### config.mk
export PLATFORM = ihp-sg13g2
export DESIGN_NAME = seg_scan_driver_flat
export DESIGN_NICKNAME = d
export VERILOG_FILES = /design/src/rtl/seg_scan_driver_if.sv /design/src/rtl/seg_scan_driver.sv /design/src/flat_wrapper.sv
export SDC_FILE = /design/constraint.sdc
export NUM_CORES = 1
export LEC_CHECK = 0
export BUFFER_PORTS_ARGS = -buffer_cell sg13g2_buf_2
export CAP_MARGIN = 0
export CORE_MARGIN = 30
export CORE_UTILIZATION = 53
export CTS_BUF_LIST = sg13g2_buf_4
export DETAILED_ROUTE_END_ITERATION = 6
export GPL_TIMING_DRIVEN = 0
export PLACE_DENSITY_LB_ADDON = 0.2
export SYNTH_ARGS = -nofsm -noshare
export SYNTH_HDL_FRONTEND = slang
export SYNTH_SLANG_ARGS = --single-unit
### constraint.sdc
create_clock -name clk -period 1.3 [get_ports clk]
set_input_delay 0.13 -clock clk [delete_from_list [all_inputs] [get_ports clk]]
set_output_delay 0.13 -clock clk [all_outputs]
set_load 0.01 [all_outputs]
### src/rtl/seg_scan_driver_if.sv
// Bus between the symbol register and the 7-segment scan driver.
// The master drives the enable and the four symbol codes; the slave returns the digit strobes, segments and frame pulse.
interface seg_scan_if;
    logic       en;
    logic [2:0] d0;
    logic [2:0] d1;
    logic [2:0] d2;
    logic [2:0] d3;
    logic [3:0] ssd_ctl;
    logic [7:0] segs;
    logic       frame_done;

    modport master (
        output en, d0, d1, d2, d3,
        input  ssd_ctl, segs, frame_done
    );

    modport slave (
        input  en, d0, d1, d2, d3,
        output ssd_ctl, segs, frame_done
    );
endinterface

### src/rtl/seg_scan_driver.sv
// Tear-free 4-digit common-anode 7-segment scanner with a per-frame window snapshot.
// Optional macro SEG_SCAN_BLANK_GAP_EN inserts a one-cycle all-off gap at each digit change (anti-ghosting).
module seg_scan_driver #(
    parameter int SCAN_DIV = 50000,
    parameter int CNT_W    = 16
) (
    input  logic      clk,
    input  logic      rst,
    seg_scan_if.slave bus
);
    typedef enum logic [0:0] {
        IDLE = 1'b0,
        SCAN = 1'b1
    } state_t;

    localparam logic [CNT_W-1:0] CNT_LAST = CNT_W'(SCAN_DIV - 1);
    localparam logic [CNT_W-1:0] CNT_ONE  = CNT_W'(1);

    state_t           state_r;
    logic [CNT_W-1:0] cnt_r;
    logic [1:0]       sel_r;
    logic [11:0]      snap_r;
    logic [3:0]       ssd_ctl_r;
    logic [7:0]       segs_r;
    logic             frame_done_r;
`ifdef SEG_SCAN_BLANK_GAP_EN
    logic             gap_r;
`endif

    logic             tick_s;
    state_t           state_next_s;
    logic [1:0]       sel_next_s;
    logic [11:0]      snap_next_s;
    logic             fd_next_s;

    // Active-low {a,b,c,d,e,f,g,dp}; dp stays dark.
    function automatic logic [7:0] glyph(input logic [2:0] code);
        logic [7:0] g;
        case (code)
            3'd0:    g = 8'b0000_0011;
            3'd1:    g = 8'b1001_1111;
            3'd2:    g = 8'b0010_0101;
            3'd3:    g = 8'b0000_1101;
            3'd4:    g = 8'b1001_1001;
            3'd5:    g = 8'b0100_1001;
            3'd6:    g = 8'b0100_0001;
            3'd7:    g = 8'b0001_1111;
            default: g = 8'hFF;
        endcase
        return g;
    endfunction

    function automatic logic [2:0] pick(input logic [11:0] win, input logic [1:0] idx);
        logic [2:0] c;
        case (idx)
            2'd0:    c = win[2:0];
            2'd1:    c = win[5:3];
            2'd2:    c = win[8:6];
            2'd3:    c = win[11:9];
            default: c = 3'd0;
        endcase
        return c;
    endfunction

    function automatic logic [3:0] digit_ctl(input logic [1:0] idx);
        return ~(4'b0001 << idx);
    endfunction

    // Next scan position, snapshot and frame pulse for the upcoming tick edge.
    always_comb begin
        tick_s       = bus.en && (cnt_r == CNT_LAST);
        state_next_s = state_r;
        sel_next_s   = sel_r;
        snap_next_s  = snap_r;
        fd_next_s    = 1'b0;
        if (tick_s) begin
            case (state_r)
                IDLE: begin
                    snap_next_s  = {bus.d3, bus.d2, bus.d1, bus.d0};
                    sel_next_s   = 2'd0;
                    state_next_s = SCAN;
                end
                SCAN: begin
                    if (sel_r == 2'd3) begin
                        sel_next_s  = 2'd0;
                        snap_next_s = {bus.d3, bus.d2, bus.d1, bus.d0};
                        fd_next_s   = 1'b1;
                    end else begin
                        sel_next_s  = sel_r + 2'd1;
                    end
                end
                default: begin
                    state_next_s = IDLE;
                    sel_next_s   = 2'd0;
                end
            endcase
        end else begin
            fd_next_s = 1'b0;
        end
    end

    // Prescaler, scan FSM and registered display outputs.
    always_ff @(posedge clk) begin
        if (rst) begin
            cnt_r        <= '0;
            sel_r        <= 2'd0;
            snap_r       <= 12'd0;
            state_r      <= IDLE;
            ssd_ctl_r    <= 4'b1111;
            segs_r       <= 8'hFF;
            frame_done_r <= 1'b0;
`ifdef SEG_SCAN_BLANK_GAP_EN
            gap_r        <= 1'b0;
`endif
        end else if (bus.en) begin
            cnt_r        <= tick_s ? '0 : (cnt_r + CNT_ONE);
            sel_r        <= sel_next_s;
            snap_r       <= snap_next_s;
            state_r      <= state_next_s;
            frame_done_r <= fd_next_s;
`ifdef SEG_SCAN_BLANK_GAP_EN
            // Blank for one cycle, then light the digit already latched in sel/snapshot.
            if (tick_s) begin
                ssd_ctl_r <= 4'b1111;
                segs_r    <= 8'hFF;
                gap_r     <= 1'b1;
            end else if (gap_r) begin
                ssd_ctl_r <= digit_ctl(sel_r);
                segs_r    <= glyph(pick(snap_r, sel_r));
                gap_r     <= 1'b0;
            end else begin
                gap_r     <= 1'b0;
            end
`else
            if (tick_s) begin
                ssd_ctl_r <= digit_ctl(sel_next_s);
                segs_r    <= glyph(pick(snap_next_s, sel_next_s));
            end
`endif
        end else begin
            // Frozen scan; the frame pulse still self-clears so it never stretches.
            frame_done_r <= 1'b0;
        end
    end

    assign bus.ssd_ctl    = ssd_ctl_r;
    assign bus.segs       = segs_r;
    assign bus.frame_done = frame_done_r;

endmodule

### src/flat_wrapper.sv
// flat-port wrapper written by rule: the top's interface ports become plain ports
module seg_scan_driver_flat 
#(
    parameter int SCAN_DIV = 50000,
    parameter int CNT_W    = 16
)
  (clk, rst, bus_en, bus_d0, bus_d1, bus_d2, bus_d3, bus_ssd_ctl, bus_segs, bus_frame_done);
  seg_scan_if bus_i ();
  input  logic clk;
  input  logic rst;
  input wire logic [$bits(bus_i.en)-1:0] bus_en;
  input wire logic [$bits(bus_i.d0)-1:0] bus_d0;
  input wire logic [$bits(bus_i.d1)-1:0] bus_d1;
  input wire logic [$bits(bus_i.d2)-1:0] bus_d2;
  input wire logic [$bits(bus_i.d3)-1:0] bus_d3;
  output wire logic [$bits(bus_i.ssd_ctl)-1:0] bus_ssd_ctl;
  output wire logic [$bits(bus_i.segs)-1:0] bus_segs;
  output wire logic [$bits(bus_i.frame_done)-1:0] bus_frame_done;
  assign bus_i.en = bus_en;
  assign bus_i.d0 = bus_d0;
  assign bus_i.d1 = bus_d1;
  assign bus_i.d2 = bus_d2;
  assign bus_i.d3 = bus_d3;
  assign bus_ssd_ctl = bus_i.ssd_ctl;
  assign bus_segs = bus_i.segs;
  assign bus_frame_done = bus_i.frame_done;
  seg_scan_driver #(.SCAN_DIV(SCAN_DIV), .CNT_W(CNT_W)) u_core (.clk(clk), .rst(rst), .bus(bus_i));
endmodule
==> results.md, run 1 <==
- Core Util, Final: 71.30%
- R2r worst-path depth: 8
- Vias in the first global route: 1803
- Mux contribution to synthesized area: 5.299%
- Filler instances: 329
- #FFs+latches synth: 40
- CTS Root Cell: buf_4
- Max clock buf depth: 2
- NumNets Final: 359
- Max-slew headroom: 92.22%
- Vias: 1934
- FF/Latch Area: 1974 sq um
- Worst slew pin tran: 0.1952 ns
- CP dominant cell by count: buf_2
- Power density over the cells: 446.8 nW/um^2
- Cell variety after synth: 28
- Status: finished with violations
- Drt pass-1 iters: 4
- Critical Path Sink Type: register
- HP Start: bus_en
- Global-route wire length before repair: 11250 microns
- Most frequent cells in the layout: 46 x buf_1, 41 x tiehi, 33 x buf_2
- RR Endpoint: u_core.bus.segs[2]$_SDFFE_PP1P_
- Routed len/inst: 23.00 microns
- CTS tree: built
- Worst Skew: 0.004340 ns
- Setup Viol. Count Final: 6
- Crit path kind: reg2reg
- Post-synthesis xor/xnor area fraction: 6.166%
- Post-synthesis compound-gate area fraction: 6.791%
- Wl on Metal2: 4344 microns
- Clock Sinks: 40
- Post-synthesis area per instance: 17.04 sq um
- Routed length on Metal4: 287 microns
- CP Data Required Time: 1.40 ns
- H-tree levels: 3
- Global route overflow: 0
- Reg2reg setup slack: -0.04 ns
- Part of the cycle the worst path needs: 103.0%
- Hold Path Class: in2reg
- Critical Path AT: 1.44 ns
- DRT Wirelength: 7865 microns
- Worst flop-to-flop path startpoint: u_core.sel_r[1]$_SDFFE_PP0P_
- Setup WS post-layout: -0.03896 ns
- GRT Total Usage: 4.724%
- Starting Density: 53.92%
- Ant. Diodes: 0
- Post-synthesis cell count: 221
- Pin count of the biggest net entering global routing: 9
- Port bufs: 26
- Yosys warning count: 1
- Max-fanout violation count: 0
- Total die area: 20820 sq um
- Row count: 22
- Tap cells: 0
- GPL Wtd Cong: 0.4813
- Tmin final: 1.339 ns
- Slew Viols, Final: 0
- Die Wd: 144.3 microns
- Startpoint class of the critical path: register
- Simple-gate portion of the synthesized area: 25.39%
- Final Hold Viols: 0
- F_max: 746.8 MHz
- IO Pins: 28
- Drt drc: 0
- Max IR drop VDD: 3.319 mV
- Synth Cell Area: 3767 sq um
- Hold endpoint: u_core.cnt_r[0]$_SDFFE_PP0P_
- Vias/cell: 5.655
- Slowest-stage cell, CP: dfrbpq_2
- Antenna violations before repair: 0
- Metal3 routed wirelength: 3233 microns
- Post-detailed-route count of antenna-violating nets: 0
- Leakage power: 152.0 nW
- Area growth, synth to finish: 32.23%
- RSZ-0062 raised after global routing: yes
- Share of layout cells above drive strength 1: 21.64%
- Hpwl dp: 5330 microns
- 1st-iter DRT viols: 108
- CP Max Fanout: 8
- Core area: 6985 sq um
- Max stage delay on crit path: 0.24 ns
- Most common cell after layout, fill and taps aside: buf_1
- Sequential share of the synthesized area: 52.02%
- Multi-input gate area: 1744 sq um
- Vert. Die Dim: 144.3 microns
- Clock slew at reported path FFs: 0.04 ns
- Failing checks: negative setup slack
- Total CTS buffers: 9
- Setup crit start: u_core.sel_r[1]$_SDFFE_PP0P_
- Worst hold stages: 3
- Largest family of logic cells by synthesized area: simple AND/OR/NAND/NOR gates
- Maxcap violations: 0
- Pre-CTS WS: -0.3547 ns
- Worst skew pair latency: 0.23 ns
- CP Cell Sequence: buf_2 > buf_4 > o21ai_1 > a221oi_1 > buf_2 > buf_1 > nor4_2 > nor3_1
==> synthesized netlist by cell type, drive strengths merged <==
| cell | count | share of area [%] |
|---|---|---|
| a21o | 3 | 1.0 |
| a21oi | 10 | 2.4 |
| a221oi | 3 | 1.2 |
| a22oi | 1 | 0.29 |
| and2 | 12 | 2.9 |
| and3 | 1 | 0.34 |
| buf | 15 | 3.4 |
| dfrbpq | 40 | 52 |
| inv | 5 | 0.72 |
| mux2 | 11 | 5.3 |
| nand2 | 21 | 4.0 |
| nand2b | 4 | 0.96 |
| nand3 | 11 | 2.6 |
| nand3b | 2 | 0.67 |
| nand4 | 12 | 3.5 |
| nor2 | 26 | 5.1 |
| nor2b | 4 | 0.96 |
| nor3 | 3 | 0.72 |
| nor4 | 8 | 2.3 |
| o21ai | 8 | 1.9 |
| or2 | 2 | 0.48 |
| or4 | 2 | 0.77 |
| tiehi | 1 | 0.19 |
| xnor2 | 6 | 2.3 |
| xor2 | 10 | 3.9 |
==> layout make-up <==
| cell class | instances | share of cell area, % |
|---|---|---|
| sequential | 40 | 39.64 |
| multi-input combinational | 160 | 35.01 |
| clock buffer | 9 | 2.623 |
| tie | 41 | 5.974 |
| buffer | 13 | 2.404 |
| timing repair buffer | 74 | 13.81 |
| inverter | 5 | 0.5464 |
==> registers in the layout, indices dropped and copies added (netlist names) <==
signal                 flops
u_core.bus.segs            7
u_core.cnt_r              16
u_core.sel_r               2
u_core.snap_r              9
u_core.bus.ssd_ctl         4
u_core.state_r             1
u_core.bus.frame_done      1
==> logic make-up after synthesis <==
kind of cell	count (synthesis)
AND/OR/NAND/NOR	108
flip-flops	40
AO/OA/AOI/OAI	25
buffers and inverters	20
XOR/XNOR	16
multiplexers	11
other	1
==> through the flow <==
stage          setup TNS, ns  hold WS (ns)  area [sq um]  total power, W  std cells
2_1_floorplan              0        0.2443          4057        0.001682        261
5_1_grt              -0.8528        0.1142          4981        0.002290        342
3_3_place_gp          -3.584        0.3183          4293        0.001705        287
6_report            -0.09595        0.1056          4981        0.002225        342
4_1_cts                    0       0.09212          4665        0.002229        316
3_5_place_dp          -6.487        0.3224          4358        0.001709        296
==> worst max-delay path by stage <==
stage	endpoint	depth (start not counted)	slack (ns)
CTS	u_core.bus.segs[6]$_SDFFE_PP1P_	8	0.008
finish	u_core.bus.segs[2]$_SDFFE_PP1P_	8	-0.04
floorplan	u_core.cnt_r[15]$_SDFFE_PP0P_	5	0.05
global route	u_core.snap_r[9]$_SDFFE_PP0P_	8	-0.08
detailed placement	u_core.snap_r[3]$_SDFFE_PP0P_	8	-0.35
global placement	u_core.cnt_r[8]$_SDFFE_PP0P_	5	-0.23
==> routing by layer <==
| layer | vias to the layer above | share of wire, % | global-route usage, % |
|---|---|---|---|
| Metal2 | 878 | 55 | 12.48 |
| Metal3 | 62 | 41 | 7.037 |
| Metal5 | - | 0 | 0 |
| Metal4 | 0 | 3.6 | 0 |
| Metal1 | 994 | - | - |
==> worst max-delay path, delay by kind of cell (launching register included) <==
kind / cells / cell delay [ns]
and+or+nand+nor: 2 / 0.14
buffers and inverters: 4 / 0.51
DFF: 1 / 0.24
AOI/OAI and AO/OA: 2 / 0.32
==> power by group <==
group	internal (W)	total (W)	switching [W]
clock network	0.000253	0.000522	0.000269
registers	0.00162	0.00162	0.00000295
logic	0.0000269	0.0000780	0.0000511
total	0.00190	0.00223	0.000323
==> repair_timing <==
item | CTS | global route
hold buffers | 0 | 0
pin swaps | 6 | 18
gates resized for setup | 22 | 20
setup endpoints to repair | 33 | 22
setup buffers | 12 | 28
No activity file was read; power rests on OpenSTA's default activity.
==> run 2: changes to the inputs <==
--- a/config.mk
+++ b/config.mk
@@ -13,6 +13,8 @@
 export DETAILED_ROUTE_END_ITERATION = 6
 export GPL_TIMING_DRIVEN = 0
 export PLACE_DENSITY_LB_ADDON = 0.2
+export RECOVER_POWER = 50
+export REMOVE_ABC_BUFFERS = 1
 export SYNTH_ARGS = -nofsm -noshare
 export SYNTH_HDL_FRONTEND = slang
 export SYNTH_SLANG_ARGS = --single-unit
==> results.md, run 2 (same netlist as run 1, synthesis figures left out) <==
- Crit path kind: reg2reg
- Pre-CTS WS: -0.4327 ns
- Worst hold stages: 3
- Critical Path Sink Type: register
- Core area: 6985 sq um
- CP Cell Sequence: nand4_1 > buf_4 > nor2_2 > buf_2 > nand4_1 > buf_2 > nor4_1 > o21ai_1
- Power density over the cells: 479.2 nW/um^2
- Drt pass-1 iters: 4
- Part of the power in registers: 73.4%
- Slowest-stage cell, CP: dfrbpq_2
- Reg2reg setup slack: 0.02 ns
- Max FFs per register: 16
- Top Layer Used: Metal5
- Final Cell Area: 4618 sq um
- Worst Skew: 0.003535 ns
- F_max: 779.8 MHz
- RSZ-0062 raised after global routing: yes
- Combinational power share: 3.3%
- Port bufs: 26
- NumNets Final: 329
- Total CTS buffers: 9
- Vert. Die Dim: 144.3 microns
- Largest Register: u_core.cnt_r
- Switching Fraction: 14.15%
- Vias/cell: 5.471
- Max IR drop VDD: 3.638 mV
- Slew Viols, Final: 0
- Starting Density: 53.92%
- Max stage delay on crit path: 0.19 ns
- Clock Sinks: 40
- Maxcap violations: 0
- Critical Path AT: 1.38 ns
- Total die area: 20820 sq um
- Most frequent cells in the layout: 41 x tiehi, 37 x dfrbpq_1, 30 x buf_1
- CP Max Fanout: 5
- Worst slew pin tran: 0.2550 ns
- Max-fanout violation count: 0
- Startpoint class of the critical path: register
- Max-slew headroom: 89.83%
- Worst flop-to-flop path startpoint: u_core.cnt_r[2]$_SDFFE_PP0P_
- Vias: 1707
- Vias in the first global route: 1819
- Row count: 22
- Hold Path Class: in2reg
- Hpwl dp: 5089 microns
- RR Endpoint: u_core.bus.ssd_ctl[1]$_SDFFE_PP1P_
- Power share of the clock group: 23.3%
- CTS tree: built
- Setup crit start: u_core.cnt_r[2]$_SDFFE_PP0P_
- Ant. Diodes: 0
- 1st-iter DRT viols: 61
- GPL Wtd Cong: 0.4892
- Final cell count without fillers: 312
- Antenna violations before repair: 0
- Setup Viol. Count Final: 0
- H-tree levels: 3
- Share of layout cells above drive strength 1: 15.71%
- Metal3 routed wirelength: 3039 microns
- Post-detailed-route count of antenna-violating nets: 0
- Pin count of the biggest net entering global routing: 9
- CP Data Required Time: 1.40 ns
- Drt drc: 0
- Part of the cycle the worst path needs: 98.64%
- Placed instance count: 287
- Most common cell after layout, fill and taps aside: tiehi
- Routed length on Metal4: 109 microns
- Routed len/inst: 21.73 microns
- DRT Wirelength: 6779 microns
- Leakage power: 163.9 nW
- Die Wd: 144.3 microns
- Worst skew pair latency: 0.22 ns
- CTS Root Cell: buf_4
- Tap cells: 0
- Cell Int Power: 0.001899 W
- Clock slew at reported path FFs: 0.04 ns
- Status: finished clean
- Critical path endpoint: u_core.bus.ssd_ctl[1]$_SDFFE_PP1P_
- Sw power: 0.0003130 W
- Max clock buf depth: 2
- IO Pins: 28
- Placed Instance Area: 4273 sq um
- R2r worst-path depth: 8
- Final Hold Viols: 0
- Area growth, synth to finish: 22.59%
- Setup WS post-layout: 0.01763 ns
- Wl on Metal2: 3620 microns
- GRT Total Usage: 4.534%
- Global route overflow: 0
- Tmin final: 1.282 ns
- Global-route wire length before repair: 10810 microns
[run 2: worst min-delay path by stage]
stage / start / end
after floorplan: rst / u_core.sel_r[0]$_SDFFE_PP0P_
after global placement: u_core.bus.segs[5]$_SDFFE_PP1P_ / u_core.bus.segs[5]$_SDFFE_PP1P_
after detailed placement: u_core.bus.segs[3]$_SDFFE_PP1P_ / u_core.bus.segs[3]$_SDFFE_PP1P_
after CTS: bus_en / u_core.cnt_r[0]$_SDFFE_PP0P_
after global routing: bus_en / u_core.cnt_r[0]$_SDFFE_PP0P_
final: bus_en / u_core.cnt_r[0]$_SDFFE_PP0P_
[run 2: timing repair]
action | CTS | global route
hold buffers | 0 | 0
pin swaps | 5 | 8
setup buffers | 8 | 8
endpoints found under the setup margin | 29 | 26
resized for setup | 11 | 16
[run 2: area by class of cell]
class	instances	area, sq um
Sequential cell	40	1965
Clock buffer	9	130.6
Multi-Input combinational cell	160	1698
Tie cell	41	297.6
Inverter	5	27.22
Fill cell	370	2368
Timing Repair Buffer	57	499.0
[run 2: stage by stage]
| step | hold WS, ns | power [W] | utilization, % | TNS [ns] |
|---|---|---|---|---|
| finish | 0.1198 | 0.002213 | 66.10 | 0 |
| global route | 0.1282 | 0.002273 | 66.10 | -0.3509 |
| CTS | 0.1129 | 0.002219 | 64.78 | 0 |
| detailed placement | 0.3265 | 0.001707 | 61.17 | -6.579 |
| global placement | 0.3203 | 0.001701 | 59.61 | -8.916 |
| floorplan | 0.1827 | 0.001674 | - | -1.864 |
[run 2: power groups by stage]
| stage | clock network, W | logic, W | registers (W) |
|---|---|---|---|
| floorplan | 0 | 0.0000330 | 0.00164 |
| global placement | 0 | 0.0000588 | 0.00164 |
| detailed placement | 0 | 0.0000651 | 0.00164 |
| CTS | 0.000530 | 0.0000660 | 0.00162 |
| global route | 0.000568 | 0.0000822 | 0.00162 |
| finish | 0.000516 | 0.0000724 | 0.00162 |
[run 2: worst max-delay path: cells and delay by family, from the launching register on]
kind | cells | cell delay (ns)
simple gates | 4 | 0.49
buf+inv | 3 | 0.38
flops | 1 | 0.19
compound gates | 1 | 0.09
[run 2: layer usage]
metal | GRT usage [%] | up-vias
Metal5 | 0 | -
Metal4 | 0 | 2
Metal3 | 7.367 | 27
Metal2 | 11.19 | 744
Metal1 | - | 934
